## config.mk

```make
export PLATFORM = ihp-sg13g2
export DESIGN_NAME = exe_stage
export DESIGN_NICKNAME = d
export VERILOG_FILES = /design/src/rtl/exe_pkg.sv /design/src/rtl/exe_stage_alu.sv /design/src/rtl/exe_stage.sv
export SDC_FILE = /design/constraint.sdc
export NUM_CORES = 1
export LEC_CHECK = 0
export BUFFER_PORTS_ARGS = -buffer_cell sg13g2_buf_4
export CORE_MARGIN = 20
export CORE_UTILIZATION = 60
export DETAILED_ROUTE_END_ITERATION = 10
export GPL_ROUTABILITY_DRIVEN = 0
export GPL_TIMING_DRIVEN = 0
export PLACE_DENSITY = 0.83
export SYNTH_ARGS = -nofsm -noshare
export SYNTH_HDL_FRONTEND = slang
export SYNTH_SLANG_ARGS = --single-unit
```

## constraint.sdc

```tcl
create_clock -name clk -period 5.7 [get_ports clk]
set_input_delay 0.57 -clock clk [delete_from_list [all_inputs] [get_ports clk]]
set_output_delay 0.57 -clock clk [all_outputs]
set_load 0.03 [all_outputs]
```

## src/rtl/exe_pkg.sv

```systemverilog
// Shared encodings for the execute stage: ALU opcodes, branch types, memory-control
// bit positions and the ID/EXE control bundle.
package exe_pkg;

   localparam logic [3:0] EXE_ADD = 4'b0000;
   localparam logic [3:0] EXE_SUB = 4'b0010;
   localparam logic [3:0] EXE_AND = 4'b0100;
   localparam logic [3:0] EXE_OR  = 4'b0101;
   localparam logic [3:0] EXE_NOR = 4'b0110;
   localparam logic [3:0] EXE_XOR = 4'b0111;
   localparam logic [3:0] EXE_SLL = 4'b1000;
   localparam logic [3:0] EXE_SRA = 4'b1001;
   localparam logic [3:0] EXE_SRL = 4'b1010;

   localparam logic [1:0] BR_NONE = 2'b00;
   localparam logic [1:0] BR_BEZ  = 2'b01;
   localparam logic [1:0] BR_BNE  = 2'b10;
   localparam logic [1:0] BR_JMP  = 2'b11;

   localparam int MEM_R_BIT = 1;
   localparam int MEM_W_BIT = 0;

   localparam int CMD_W  = 4;
   localparam int BR_W   = 2;
   localparam int MSIG_W = 2;
   localparam int CTRL_W = 1 + MSIG_W + BR_W + CMD_W;

   typedef struct packed {
      logic              wb_en;
      logic [MSIG_W-1:0] mem_sig;
      logic [BR_W-1:0]   br_type;
      logic [CMD_W-1:0]  cmd;
   } ctrl_t;

   // An all-zero control word never writes, loads, stores or branches.
   localparam ctrl_t CTRL_BUBBLE = '0;

endpackage

```

## src/rtl/exe_stage_alu.sv

```systemverilog
// Combinational ALU for the execute stage; unknown opcodes yield zero.
module alu
   import exe_pkg::*;
#(
   parameter int DW = 32
) (
   input  logic [DW-1:0]    op1,
   input  logic [DW-1:0]    op2,
   input  logic [CMD_W-1:0] cmd,
   output logic [DW-1:0]    result
);

   logic signed [DW-1:0] op1_s;
   logic [4:0]           shamt;

   assign op1_s = op1;
   assign shamt = op2[4:0];

   always_comb begin
      result = '0;
      case (cmd)
         EXE_ADD: result = op1 + op2;
         EXE_SUB: result = op1 - op2;
         EXE_AND: result = op1 & op2;
         EXE_OR:  result = op1 | op2;
         EXE_NOR: result = ~(op1 | op2);
         EXE_XOR: result = op1 ^ op2;
         EXE_SLL: result = op1 << shamt;
         EXE_SRA: result = op1_s >>> shamt;
         EXE_SRL: result = op1 >> shamt;
         default: result = '0;
      endcase
   end

endmodule

```

## src/rtl/exe_stage.sv

```systemverilog
// Execute stage: ID/EXE register, ALU, branch resolution and EXE/MEM register.
// Defining EXE_FWD_EN adds MEM/WB operand forwarding and its ports.
module exe_stage
   import exe_pkg::*;
#(
   parameter int DW = 32,
   parameter int RW = 5
) (
   input  logic          clk,
   input  logic          rst,
   input  logic          freeze,
   input  logic          WB_En_in,
   input  logic [1:0]    MEM_Signal,
   input  logic [1:0]    Branch_Type,
   input  logic [3:0]    EXE_CMD,
   input  logic [DW-1:0] val1,
   input  logic [DW-1:0] val2,
   input  logic [DW-1:0] reg2,
   input  logic [DW-1:0] PC_in,
   input  logic [RW-1:0] dest_in,
`ifdef EXE_FWD_EN
   input  logic [RW-1:0] src1,
   input  logic [RW-1:0] src2,
   input  logic          is_imm,
   input  logic          MEM_WB_En,
   input  logic [RW-1:0] MEM_Dest,
   input  logic [DW-1:0] MEM_Result,
   input  logic          WB_WB_En,
   input  logic [RW-1:0] WB_Dest,
   input  logic [DW-1:0] WB_Data,
`endif
   output logic          BrTaken,
   output logic [DW-1:0] Br_Addr,
   output logic          WB_En_out,
   output logic          MEM_R_EN,
   output logic          MEM_W_EN,
   output logic [DW-1:0] ALU_Result,
   output logic [DW-1:0] ST_Val,
   output logic [RW-1:0] Dest
);

   ctrl_t         ctrl_d, ctrl_q;
   logic [DW-1:0] val1_q, val2_q, reg2_q, pc_q;
   logic [RW-1:0] dest_q;
   logic [DW-1:0] op1, op2, st_val, alu_res;
   logic          br_taken;
   logic          wb_q, mem_r_q, mem_w_q;
   logic [DW-1:0] res_q, st_q;
   logic [RW-1:0] dst_q;

   // A taken branch replaces the wrong-path ID instruction with a bubble.
   always_comb begin
      ctrl_d = '{wb_en: WB_En_in, mem_sig: MEM_Signal, br_type: Branch_Type, cmd: EXE_CMD};
      if (br_taken) ctrl_d = CTRL_BUBBLE;
   end

   always_ff @(posedge clk or posedge rst) begin
      if (rst) begin
         ctrl_q <= CTRL_BUBBLE;
         val1_q <= '0;
         val2_q <= '0;
         reg2_q <= '0;
         pc_q   <= '0;
         dest_q <= '0;
      end else if (!freeze) begin
         ctrl_q <= ctrl_d;
         val1_q <= val1;
         val2_q <= val2;
         reg2_q <= reg2;
         pc_q   <= PC_in;
         dest_q <= dest_in;
      end
   end

`ifdef EXE_FWD_EN
   logic [RW-1:0] src1_q, src2_q;
   logic          is_imm_q;

   function automatic logic [DW-1:0] fwd(input logic [RW-1:0] src, input logic [DW-1:0] rv,
                                         input logic m_en, input logic [RW-1:0] m_dst,
                                         input logic [DW-1:0] m_val, input logic w_en,
                                         input logic [RW-1:0] w_dst, input logic [DW-1:0] w_val);
      if (src != '0 && m_en && m_dst == src) return m_val;
      if (src != '0 && w_en && w_dst == src) return w_val;
      return rv;
   endfunction

   always_ff @(posedge clk or posedge rst) begin
      if (rst) begin
         src1_q   <= '0;
         src2_q   <= '0;
         is_imm_q <= 1'b0;
      end else if (!freeze) begin
         src1_q   <= src1;
         src2_q   <= src2;
         is_imm_q <= is_imm;
      end
   end

   always_comb begin
      op1    = fwd(src1_q, val1_q, MEM_WB_En, MEM_Dest, MEM_Result, WB_WB_En, WB_Dest, WB_Data);
      st_val = fwd(src2_q, reg2_q, MEM_WB_En, MEM_Dest, MEM_Result, WB_WB_En, WB_Dest, WB_Data);
      op2    = is_imm_q ? val2_q
                        : fwd(src2_q, val2_q, MEM_WB_En, MEM_Dest, MEM_Result, WB_WB_En, WB_Dest, WB_Data);
   end
`else
   always_comb begin
      op1    = val1_q;
      op2    = val2_q;
      st_val = reg2_q;
   end
`endif

   alu #(.DW(DW)) u_alu (
      .op1    (op1),
      .op2    (op2),
      .cmd    (ctrl_q.cmd),
      .result (alu_res)
   );

   always_comb begin
      br_taken = 1'b0;
      case (ctrl_q.br_type)
         BR_BEZ:  br_taken = (op1 == '0);
         BR_BNE:  br_taken = (op1 != st_val);
         BR_JMP:  br_taken = 1'b1;
         default: br_taken = 1'b0;
      endcase
   end

   assign BrTaken = br_taken;
   assign Br_Addr = pc_q + (op2 << 2);

   always_ff @(posedge clk or posedge rst) begin
      if (rst) begin
         wb_q    <= 1'b0;
         mem_r_q <= 1'b0;
         mem_w_q <= 1'b0;
         res_q   <= '0;
         st_q    <= '0;
         dst_q   <= '0;
      end else if (!freeze) begin
         wb_q    <= ctrl_q.wb_en;
         mem_r_q <= ctrl_q.mem_sig[MEM_R_BIT];
         mem_w_q <= ctrl_q.mem_sig[MEM_W_BIT];
         res_q   <= alu_res;
         st_q    <= st_val;
         dst_q   <= dest_q;
      end
   end

   assign WB_En_out  = wb_q;
   assign MEM_R_EN   = mem_r_q;
   assign MEM_W_EN   = mem_w_q;
   assign ALU_Result = res_q;
   assign ST_Val     = st_q;
   assign Dest       = dst_q;

endmodule

```

# Word level (Yosys, flattened, before mapping)
# Index checks and enable logic that the tools add are counted.
# word_totals
output_inout_bits	105
inputBits	145
register_bits	214
# op_classes
add_sub_neg	3
bitwise_logic	4
shift	3
eq_ne	12
n_mux	3
n_reduce_logical	2
# ops
cell	n
32-bit case mux with 9 select lines	1
32-bit adder	2
32-bit bitwise AND	1
32-bit logical NOT	1
32-bit inequality test	1
32-bit inverter	1
32-bit OR	1
32-bit by 5-bit left shift with 32-bit output	1
32-bit by 5-bit right shift with 32-bit output	1
32-bit by 5-bit >>> shifter with 32-bit output	1
32-bit subtractor	1
32-bit XOR	1
4-bit by 3-bit equality test with 1-bit output, second input constant	4
4-bit equality test, second input constant	3
9-bit 2-to-1 mux	1
2-bit equality test, second input constant	2
4-bit by 2-bit equality test with 1-bit output, second input constant	1
4-bit logical NOT	1
1-bit case mux with 3 select lines	1
2-bit by 1-bit equality test with 1-bit output, second input constant	1

# Depth between registers and ports, before layout
# Gate-level depths: netlist (run 1).
# logic_depth
ltp_word	3
ltp_mapped	26
depth_no_buf	19

# Hierarchy
# A second synthesis (run 1) with hierarchy kept.
# hier_totals
cells_unflattened	2156
hier_area_um2	32310.7
# by_module_without_submodules
module	area_each_um2	n_inst	cells_each
exe_stage	18170.9	1	803
alu	14139.8	1	1353

# Least setup slack after synthesis (run 1)
# Ideal clock, no wire load.
# synth_timing
path_kind	register to output
from	reg pc_q[10]
to	out Br_Addr[31]
stages_incl_launch_ff	24
t_required_ns	5.130
arrival_ns	2.606
n_path_buf	4
setup_slack_ns	2.524
path_cell_list	dfrbpq_1 -> buf_2 -> nor2_1 -> nor3_1 -> a21o_1 -> buf_1 -> nor4_1 -> or3_1 -> a221oi_1 -> buf_2 -> nor4_2 -> nor4_1 -> o21ai_1 -> buf_1 -> nand3_1 -> nand4_1 -> nand3_1 -> o21ai_1 -> nand2_1 -> a21oi_1 -> a21o_1 -> a21oi_1 -> a21oi_1 -> xnor2_1
# synth_between
elab_chain_len	1
# synth_rtl
item	line	source
start: declaration	exe_stage.sv:43	logic [DW-1:0] val1_q, val2_q, reg2_q, pc_q;
start signal: assignment	exe_stage.sv:70	pc_q <= PC_in;
32-bit adder	exe_stage.sv:132	assign Br_Addr = pc_q + (op2 << 2);
end: declaration	exe_stage.sv:33	output logic [DW-1:0] Br_Addr,
# No other way between the ends.

# Worst setup path after layout (run 1)
# layout_timing
from	reg val2_q[4], in the netlist op2[4]
to	out Br_Addr[31]
# layout_between
elab_chain_len	1
# layout_rtl
item	line	source
start: declaration	exe_stage.sv:43	
start signal: assignment	exe_stage.sv:68	val2_q <= val2;
32-bit adder	exe_stage.sv:132	
# No other way between the ends.

==> impl_metrics.py, run 1 <==
metrics = {
    "outcome": {
        "status": "finished clean",
    },
    "timing": {
        "finalSetupViolCount": 0,
        "fin_crit_sh_pct": 79.2,
        "timing_hold_violations_final": 0,
        "worst_slew_pin_slew_ns": 0.421,
        "drv_fanout": 0,
        "finClkSkew_ns": 0.0128,
        "fmax_mhz": 222,
        "max-slew-margin-rel_pct": 83.2,
        "rsz0062_at_grt": "no",
        "fin_crit_ns": 4.51,
        "slew_viol_final": 0,
    },
    "layout": {
        "area_growth_pct": 19.9,
        "post-route-util_pct": 73.6,
        "design_area_sq_um": 38600,
        "diodes": 0,
        "drive_above_1_share_pct": 13.9,
        "final.fill_count": 2379,
        "nNetsFinal": 2805,
    },
    "worst_setup_path": {
        "crit_buf_inv": 6,
        "cp-start-kind": "flop",
        "crit_arrival_ns": 3.94,
        "cpMostUsedCell": "a21oi_1",
        "max_stage_delay_ns": 0.26,
        "crit_slowest_cell": "nand4_1",
        "reg2reg_setup_slack_ns": 1.50,
        "critical_path.top_delay_family": "compound AO/OA/AOI/OAI gates",
        "critPathCaptureType": "primary output",
        "critPathKind": "reg -> out",
        "cp_data_required_time_ns": 5.13,
        "crit_fanout": 8,
    },
    "clocking": {
        "clk_latency_ns": 0.32,
        "cts-root-buf": "buf_8",
        "cts_tree": "built",
        "cts.sinks": 214,
        "clk_pin_slew_ns": 0.03,
        "cts_hold_buf": 0,
        "cts.repair.resized": 0,
        "numCtsBuffers": 32,
        "clk_path_buf_depth": 3,
        "htree_levels": 2,
        "postCtsSetupRepairBufs": 0,
    },
    "route": {
        "initialDrtViolationCount": 1892,
        "ant_nets": 0,
        "routedWlPerCell_microns": 37.2,
        "firstDrtPassIters": 5,
        "routedLengthmetal2_mm": 41.3,
        "vias": 18900,
        "drc": 0,
        "routed_wl_mm": 98.9,
        "metal3WireLength_mm": 41.2,
        "routed_via_density": 7.12,
        "wl_metal4_mm": 14.0,
    },
    "synth": {
        "synth_top_area_share_pct": 32.5,
        "synth_area_sq_um": 32200,
        "yosysUniqueCellTypes": 41,
        "synth-seq-cells": 214,
        "yosysTopAreaCell": "dfrbpq_1",
        "syn_avg_cell_area_sq_um": 14.8,
        "syn_inst": 2184,
        "syn_nets": 2329,
        "yosys_warnings": 1,
        "ys_seq_area_share_pct": 32.5,
        "synthTopCellsByArea": "dfrbpq_1 (33%), mux2_1 (17%), xnor2_1 (5.7%)",
    },
    "die": {
        "start_util_pct": 61.4,
        "fp.dieH_microns": 272,
        "core_area_sq_um": 52500,
        "boundaryPins": 250,
        "die_w_microns": 272,
        "design.die.area_sq_um": 73800,
        "nWellTaps": 0,
        "rows": 60,
    },
    "pwr": {
        "power.density_nw_per_um2": 148,
        "ir_worst_vdd_mv": 3.97,
        "leakagePower_nw": 1160,
    },
    "global_routing": {
        "antenna_found_initial": 0,
        "grt_pass1_wl_mm": 141,
        "grt_pass1_vias": 18100,
        "track_usage_pct": 17.0,
        "grt_max_degree": 9,
        "grt_overflow": 0,
    },
    "placed_design": {
        "portBuffers": 248,
        "dpl_cell_area_sq_um": 37200,
        "hpwl_mm": 81.0,
    },
    "flow_run": {
        "maxCapViolations": 0,
    },
    "min_path": {
        "hp-class": "reg -> reg",
    },
}
[placed cells by master (no fill, tap or decap), types with 3 or more instances in the layout]
master / instances
xor2_1: 54
nor2_1: 225
nor3_2: 6
nor3_1: 48
dfrbpq_1: 214
o21ai_1: 158
buf_2: 16
nand2_1: 168
nand2b_1: 30
nor4_1: 21
a21oi_2: 4
nor2b_1: 24
inv_2: 4
or2_1: 28
nand4_1: 24
nand3_1: 49
nand3b_1: 6
and2_1: 41
a22oi_1: 43
and3_1: 9
a221oi_1: 50
or4_1: 3
mux4_1: 3
buf_4: 273
inv_1: 61
xnor2_1: 126
buf_8: 25
or3_1: 6
buf_16: 33
a21o_1: 27
nor4_2: 3
and4_1: 4
a21oi_1: 157
buf_1: 408
mux2_1: 302
[synth_stat cells, drive strengths merged]
cell type  count
xor2          54
nand3         49
inv           64
or2           28
nand4         24
a221oi        50
and4           5
and3           9
and2          41
a21oi        161
nor2         226
or3            8
mux4           3
nor4          24
nor2b         24
nand2b        31
mux2         302
dfrbpq       214
a22oi         43
or4            3
o21ai        158
nand2        169
xnor2        126
a21o          28
nor3          54
buf          280
nand3b         6
[report_power, final]
| group | internal [mW] | total (mW) | switching, mW |
|---|---|---|---|
| sequential | 2.25 | 2.33 | 0.0763 |
| clock | 0.774 | 1.22 | 0.449 |
| combinational | 0.915 | 2.15 | 1.24 |
[metrics by stage]
step	setup TNS, ns	hold slack, ns	power, mW	cells	worst slack, ns
after floorplan	0	0.267	3.69	2184	1.30
after global placement	-18.89	0.281	4.34	2432	-0.180
after detailed placement	0	0.282	4.42	2626	1.63
after CTS	0	0.295	5.64	2660	1.26
after global routing	0	0.311	5.87	2660	0.934
final	0	0.295	5.70	2660	1.19
[worst paths after layout]
path | from | end | depth (start not counted)
max in group asynchronous | rst | ST_Val[26]$_DFFE_PP0N_ | 8
min in group asynchronous | rst | op2[3]$_DFFE_PP0N_ | 4
min | ALU_Result[15]$_DFFE_PP0N_ | ALU_Result[15]$_DFFE_PP0N_ | 2
max | op2[4]$_DFFE_PP0N_ | Br_Addr[31] | 25
max reg2reg | ctrl_q[3]$_DFFE_PP0N_ | ALU_Result[29]$_DFFE_PP0N_ | 26
min reg2reg | ALU_Result[15]$_DFFE_PP0N_ | ALU_Result[15]$_DFFE_PP0N_ | 2
[worst min-delay path, cell delays in order (launching register included)]
cell      delay, ns
dfrbpq_1       0.18
inv_1          0.03
a21oi_1        0.05
[state kept, by name, summed over array words and instances, names as in the netlist]
register    cells
Dest            5
reg2_q         32
MEM_W_EN        1
pc_q           32
op1            32
ctrl_q          9
ALU_Result     32
op2            32
ST_Val         32
MEM_R_EN        1
WB_En_out       1
dest_q          5
[final cells by class]
type	count	area (sq um)	share of cell area [%]
plain buffers	280	2760	7.14
clock buffers	33	1390	3.59
clock inverters	1	7.26	0.0188
inverters	64	354	0.916
multi-input cells	1626	18600	48.2
flip-flops and latches	214	10500	27.1
repair buffers	442	5010	13.0
[routing by layer]
layer   GRT usage [%]  vias up  part of all wire (%)
Metal5          0.567        -                   2.4
Metal4           5.00      272                    14
Metal3           26.2     1464                    42
Metal2           38.1     8607                    42
Metal1              -     8589                     -
[kinds of logic after synthesis]
family	Yosys count	synth area share, %
xor+xnor	180	8.11
mux	305	17.4
compound gates	440	13.9
buf+inv	344	9.66
simple gates	701	18.5
flops	214	32.5
No activity file was read; power rests on OpenSTA's default activity.
==> run 2: changes to the inputs <==
--- a/config.mk
+++ b/config.mk
@@ -5,13 +5,14 @@
 export SDC_FILE = /design/constraint.sdc
 export NUM_CORES = 1
 export LEC_CHECK = 0
+export ABC_AREA = 1
 export BUFFER_PORTS_ARGS = -buffer_cell sg13g2_buf_4
 export CORE_MARGIN = 20
-export CORE_UTILIZATION = 60
+export CORE_UTILIZATION = 54
 export DETAILED_ROUTE_END_ITERATION = 10
 export GPL_ROUTABILITY_DRIVEN = 0
 export GPL_TIMING_DRIVEN = 0
-export PLACE_DENSITY = 0.83
+export PLACE_DENSITY = 0.79
 export SYNTH_ARGS = -nofsm -noshare
 export SYNTH_HDL_FRONTEND = slang
 export SYNTH_SLANG_ARGS = --single-unit
==> constraint.sdc (replaced) <==
create_clock -name clk -period 3.9 [get_ports clk]
set_input_delay 0.39 -clock clk [delete_from_list [all_inputs] [get_ports clk]]
set_output_delay 0.39 -clock clk [all_outputs]
set_load 0.03 [all_outputs]
==> impl_metrics.py, run 2 <==
metrics = {
    "global_routing": {
        "grt_pass1_wl_mm": 156,
        "grt_pass1_vias": 20000,
        "grt_overflow": 0,
        "antenna_found_initial": 0,
        "track_usage_pct": 18.1,
        "grt_max_degree": 11,
    },
    "die": {
        "fp.dieH_microns": 277,
        "rows": 62,
        "die_w_microns": 277,
        "nWellTaps": 0,
        "start_util_pct": 54.8,
        "design.die.area_sq_um": 77000,
        "boundaryPins": 250,
        "core_area_sq_um": 55600,
    },
    "timing": {
        "slew_viol_final": 0,
        "rsz0062_at_grt": "yes",
        "max-slew-margin-rel_pct": 82.5,
        "fin_crit_ns": 4.38,
        "timing_hold_violations_final": 0,
        "drv_fanout": 0,
        "worst_slew_pin_slew_ns": 0.438,
        "finClkSkew_ns": 0.0115,
        "fmax_mhz": 228,
        "fin_crit_sh_pct": 112,
        "finalSetupViolCount": 12,
        "worst_slack_ns": -0.478,
    },
    "worst_setup_path": {
        "max_stage_delay_ns": 0.21,
        "crit_fanout": 2,
        "reg2reg_setup_slack_ns": -0.21,
        "cp-start-kind": "flop",
        "cp_data_required_time_ns": 3.51,
        "crit_slowest_cell": "dfrbpq_2",
        "critPathCaptureType": "primary output",
        "crit_arrival_ns": 3.99,
        "critPathKind": "reg -> out",
        "cpMostUsedCell": "buf_1",
    },
    "clocking": {
        "clk_pin_slew_ns": 0.03,
        "cts_tree": "built",
        "htree_levels": 2,
        "clk_path_buf_depth": 3,
        "clk_latency_ns": 0.31,
        "cts-root-buf": "buf_8",
        "cts_hold_buf": 0,
        "cts.sinks": 214,
        "numCtsBuffers": 32,
    },
    "outcome": {
        "violations": "setup timing",
        "status": "complete, but fails checks",
    },
    "route": {
        "wl_metal4_mm": 16.9,
        "routedLengthmetal2_mm": 44.3,
        "routed_via_density": 6.84,
        "metal3WireLength_mm": 45.5,
        "initialDrtViolationCount": 2382,
        "top_layer_used": "Metal5",
        "routedWlPerCell_microns": 35.3,
        "drc": 0,
        "vias": 21100,
        "routed_wl_mm": 109,
        "firstDrtPassIters": 5,
        "ant_nets": 0,
    },
    "synth": {
        "yosysTopAreaCell": "dfrbpq_1",
        "syn_nets": 2584,
        "synth_top_area_share_pct": 34.4,
        "synthTopCellsByArea": "dfrbpq_1 (34%), a21oi_1 (9.2%), nand2_1 (8.6%)",
        "ys_seq_area_share_pct": 34.4,
        "synth_area_sq_um": 30400,
        "synthTopCellsByCount": "nand2_1 (360), a21oi_1 (308), nor2_1 (277)",
        "yosysMostFrequentCell": "nand2_1",
        "syn_inst": 2439,
        "synthFlopType": "dfrbpq_1",
        "synth-seq-cells": 214,
        "yosysUniqueCellTypes": 38,
        "syn_avg_cell_area_sq_um": 12.5,
        "yosys_warnings": 1,
    },
    "pwr": {
        "power.density_nw_per_um2": 201,
        "ir_worst_vdd_mv": 13.3,
        "leakagePower_nw": 1340,
        "p_total_mw": 7.71,
    },
    "min_path": {
        "hp-class": "in -> reg",
    },
    "flow_run": {
        "maxCapViolations": 0,
    },
    "layout": {
        "diodes": 0,
        "final.fill_count": 2761,
        "area_growth_pct": 26.3,
        "nNetsFinal": 3234,
        "final_common_cell": "buf_1",
        "drive_above_1_share_pct": 16.3,
        "final_cell_mix": "buf_1 (483), nand2_1 (343), a21oi_1 (300)",
        "final_cells": 3089,
    },
    "placed_design": {
        "portBuffers": 248,
        "dp.cells": 2845,
        "hpwl_mm": 85.6,
    },
}
## run 2: cell types whose count changed after synthesis, moves of 31 or more
cell,previous run,this run
xor2_1,54,16
mux2_1,302,62
xnor2_1,126,52
buf_1,214,136
nand3_1,49,148
nor2_1,225,277
nand2_1,168,360
a21oi_1,157,308
inv_1,61,263
inv_2,3,34
## run 2: power breakdown
part / internal, mW / switching [mW] / total (mW)
combinational: 1.02 / 1.58 / 2.60
clock: 1.13 / 0.662 / 1.80
sequential: 3.21 / 0.106 / 3.31
## run 2: area by class of cell
cell class | instances | area [sq um] | share of cell area [%]
clock buffers | 33 | 1390 | 3.61
flip-flops and latches | 214 | 10500 | 27.3
repair buffers | 619 | 6540 | 17.0
multi-input cells | 1733 | 16300 | 42.3
inverters | 308 | 1820 | 4.74
clock inverters | 1 | 7.26 | 0.0189
plain buffers | 181 | 1930 | 5.01
## run 2: worst max-delay path, delay by kind of cell, from the launching register on
family          cells  cell delay (ns)
buf+inv            34             2.48
compound gates      5             0.64
xor+xnor            2             0.24
flops               1             0.21
simple gates        1             0.08
## run 2: worst paths after layout
kind,startpoint,endpoint,cells past startpoint
min in group asynchronous,rst,pc_q[4]$_DFFE_PP0N_,3
min reg2reg,ST_Val[19]$_DFFE_PP0N_,ST_Val[19]$_DFFE_PP0N_,2
max,op2[1]$_DFFE_PP0N_,Br_Addr[8],42
max reg2reg,op2[1]$_DFFE_PP0N_,ALU_Result[31]$_DFFE_PP0N_,44
min,PC_in[27],pc_q[27]$_DFFE_PP0N_,3
max in group asynchronous,rst,ST_Val[25]$_DFFE_PP0N_,7
## run 2: logic make-up after synthesis
kind of cell | Yosys count | share of synthesized area (%)
multiplexers | 62 | 3.70
flip-flops | 214 | 34.4
buffers and inverters | 492 | 12.7
XOR/XNOR | 68 | 3.24
AO/OA/AOI/OAI | 560 | 17.6
AND/OR/NAND/NOR | 1043 | 28.3
## run 2: through the flow
| step | setup slack, ns | TNS [ns] | area (sq um) | util, % | hold WS [ns] |
|---|---|---|---|---|---|
| 2_1_floorplan | 0.526 | 0 | 30400 | - | 0.272 |
| 3_3_place_gp | 0.00283 | 0 | 34000 | 61.3 | 0.280 |
| 3_5_place_dp | -0.458 | -1.94 | 35200 | 63.3 | 0.284 |
| 4_1_cts | -0.205 | -1.87 | 38500 | 69.2 | 0.224 |
| 5_1_grt | -0.731 | -6.41 | 38400 | 69.2 | 0.213 |
| 6_report | -0.478 | -2.75 | 38400 | 69.2 | 0.250 |
## run 2: timing repair
| item | 4_1_cts | 5_1_grt |
|---|---|---|
| pin swaps | 23 | 45 |
| gates cloned | 0 | 0 |
| endpoints found under the setup margin | 13 | 24 |
| resized for setup | 35 | 60 |
| setup buffers | 255 | 61 |
## run 2: per-layer routing
metal	vias to the layer above	GRT usage, %
Metal2	9545	40.9
Metal5	-	0.741
Metal3	1884	27.5
Metal1	9464	-
Metal4	241	5.10
==> run 3: changes to the inputs <==
--- a/config.mk
+++ b/config.mk
@@ -13,6 +13,7 @@
 export GPL_ROUTABILITY_DRIVEN = 0
 export GPL_TIMING_DRIVEN = 0
 export PLACE_DENSITY = 0.79
+export RECOVER_POWER = 50
 export SYNTH_ARGS = -nofsm -noshare
 export SYNTH_HDL_FRONTEND = slang
 export SYNTH_SLANG_ARGS = --single-unit
==> impl_metrics.py, run 3 (synthesized netlist as in run 2, its figures left out) <==
metrics = {
    "route": {
        "drc": 0,
        "firstDrtPassIters": 5,
        "routedWlPerCell_microns": 35.2,
        "initialDrtViolationCount": 2195,
        "ant_nets": 0,
        "vias": 21100,
        "routed_via_density": 6.83,
        "routed_wl_mm": 109,
    },
    "placed_design": {
        "hpwl_mm": 85.6,
        "dpl_cell_area_sq_um": 35200,
        "portBuffers": 248,
    },
    "outcome": {
        "status": "complete, but fails checks",
        "violations": "setup timing",
    },
    "timing": {
        "max-slew-margin-rel_pct": 83.4,
        "slew_viol_final": 0,
        "worst_slew_pin_slew_ns": 0.417,
        "fin_crit_sh_pct": 111,
        "drv_fanout": 0,
        "fmax_mhz": 230,
        "tns_ns": -2.75,
        "whs_ns": 0.252,
        "fin_crit_ns": 4.35,
        "finClkSkew_ns": 0.0124,
        "worst_slack_ns": -0.447,
        "finalSetupViolCount": 12,
        "rsz0062_at_grt": "yes",
        "timing_hold_violations_final": 0,
    },
    "global_routing": {
        "track_usage_pct": 18.1,
        "grt_pass1_wl_mm": 156,
        "grt_max_degree": 11,
        "grt_pass1_vias": 20000,
        "grt_overflow": 0,
        "antenna_found_initial": 0,
    },
    "worst_setup_path": {
        "crit_slowest_cell": "dfrbpq_2",
        "critPathKind": "reg -> out",
        "startpoint": "op2[1]$_DFFE_PP0N_",
        "reg2reg_setup_slack_ns": -0.23,
        "cp_data_required_time_ns": 3.51,
        "crit_fanout": 2,
        "timing.rr.start": "op2[1]$_DFFE_PP0N_",
        "critPathCaptureType": "primary output",
        "max_stage_delay_ns": 0.21,
        "worstRegToRegCells": 44,
        "cp-start-kind": "flop",
        "cpMostUsedCell": "buf_1",
        "crit_arrival_ns": 3.96,
    },
    "layout": {
        "seq_area_sq_um": 10500,
        "final_cell_mix": "buf_1 (557), nand2_1 (343), a21oi_1 (300)",
        "multi_input_area_sq_um": 16300,
        "final_common_cell": "buf_1",
        "design_area_sq_um": 37900,
        "drive_above_1_share_pct": 13.9,
        "area_growth_pct": 24.5,
        "nNetsFinal": 3234,
        "diodes": 0,
        "final.fill_count": 2816,
    },
    "clocking": {
        "clk_pin_slew_ns": 0.03,
        "htree_levels": 2,
        "clk_path_buf_depth": 3,
        "clk_latency_ns": 0.31,
        "cts.sinks": 214,
        "cts_tree": "built",
        "cts-root-buf": "buf_8",
        "numCtsBuffers": 32,
    },
    "die": {
        "fp.dieH_microns": 277,
        "start_util_pct": 54.8,
        "die_w_microns": 277,
        "nWellTaps": 0,
        "boundaryPins": 250,
        "rows": 62,
        "core_area_sq_um": 55600,
        "design.die.area_sq_um": 77000,
    },
    "pwr": {
        "power.switching_mw": 2.34,
        "leakagePower_nw": 1360,
        "pwr-share-seq_pct": 43.4,
        "swShare_pct": 30.7,
        "p_total_mw": 7.62,
        "intPower_mw": 5.28,
        "p_clk_share_pct": 23.6,
        "p_comb_share_pct": 33.0,
        "ir_worst_vdd_mv": 13.2,
        "power.density_nw_per_um2": 201,
    },
    "flow_run": {
        "maxCapViolations": 0,
    },
    "min_path": {
        "hold_depth": 3,
        "holdCritStartpoint": "PC_in[27]",
        "hp-class": "in -> reg",
    },
}
[run 3: changes by cell type in the layout (fill, tap and decap cells not counted)]
| cell | previous run | this run |
|---|---|---|
| dlygate4sd2_1 | 1 | 2 |
| inv_2 | 41 | 40 |
| buf_4 | 262 | 187 |
| inv_1 | 257 | 258 |
| buf_1 | 483 | 557 |
[run 3: stage by stage]
| step | cells | setup WS, ns | util [%] |
|---|---|---|---|
| after floorplan | 2439 | 0.526 | - |
| after global placement | 2687 | 0.00283 | 61.3 |
| after detailed placement | 2845 | -0.458 | 63.3 |
| after CTS | 3122 | -0.205 | 69.2 |
| after global routing | 3089 | -0.731 | 68.2 |
| final | 3089 | -0.447 | 68.2 |
[run 3: layout make-up]
class / instances / area share, %
clock buffer: 33 / 3.66
clock inverter: 1 / 0.0192
timing repair buffer: 619 / 15.8
sequential: 214 / 27.7
multi-input combinational: 1733 / 42.9
buffer: 181 / 5.08
inverter: 308 / 4.81
[run 3: critical path: cells and delay by family (launching register included)]
| family | cells | cell delay (ns) |
|---|---|---|
| xor gates and xnor gates | 2 | 0.24 |
| buffers and inverters | 34 | 2.47 |
| and+or+nand+nor | 1 | 0.08 |
| DFF | 1 | 0.21 |
| AOI/OAI and AO/OA | 5 | 0.64 |
[run 3: final timing paths]
| kind | to |
|---|---|
| setup / recovery | Br_Addr[8] |
| hold / removal | pc_q[27]$_DFFE_PP0N_ |
| setup reg to reg | ALU_Result[31]$_DFFE_PP0N_ |
| hold reg to reg | ST_Val[19]$_DFFE_PP0N_ |
| max in group asynchronous | ST_Val[25]$_DFFE_PP0N_ |
| min in group asynchronous | pc_q[4]$_DFFE_PP0N_ |
[run 3: repair_timing]
action,in CTS,in global routing
pin swaps,23,45
gates resized for setup,35,60
endpoints found under the setup margin,13,24
hold buffers,0,0
setup buffers,255,61
[run 3: routing by layer]
layer   vias up  GRT usage [%]  wire (microns)
Metal4      253           5.10           16800
Metal5        -          0.741            2310
Metal2     9583           40.9           44300
Metal3     1811           27.5           45400
Metal1     9455              -               -
[run 3: power by group through the flow]
stage / registers, mW / logic, mW / clock network [mW]
3_5_place_dp: 3.33 / 2.25 / 0
5_1_grt: 3.32 / 2.66 / 1.86
2_1_floorplan: 3.42 / 1.26 / 0
6_report: 3.31 / 2.51 / 1.80
3_3_place_gp: 3.35 / 2.14 / 0
4_1_cts: 3.31 / 2.45 / 1.78
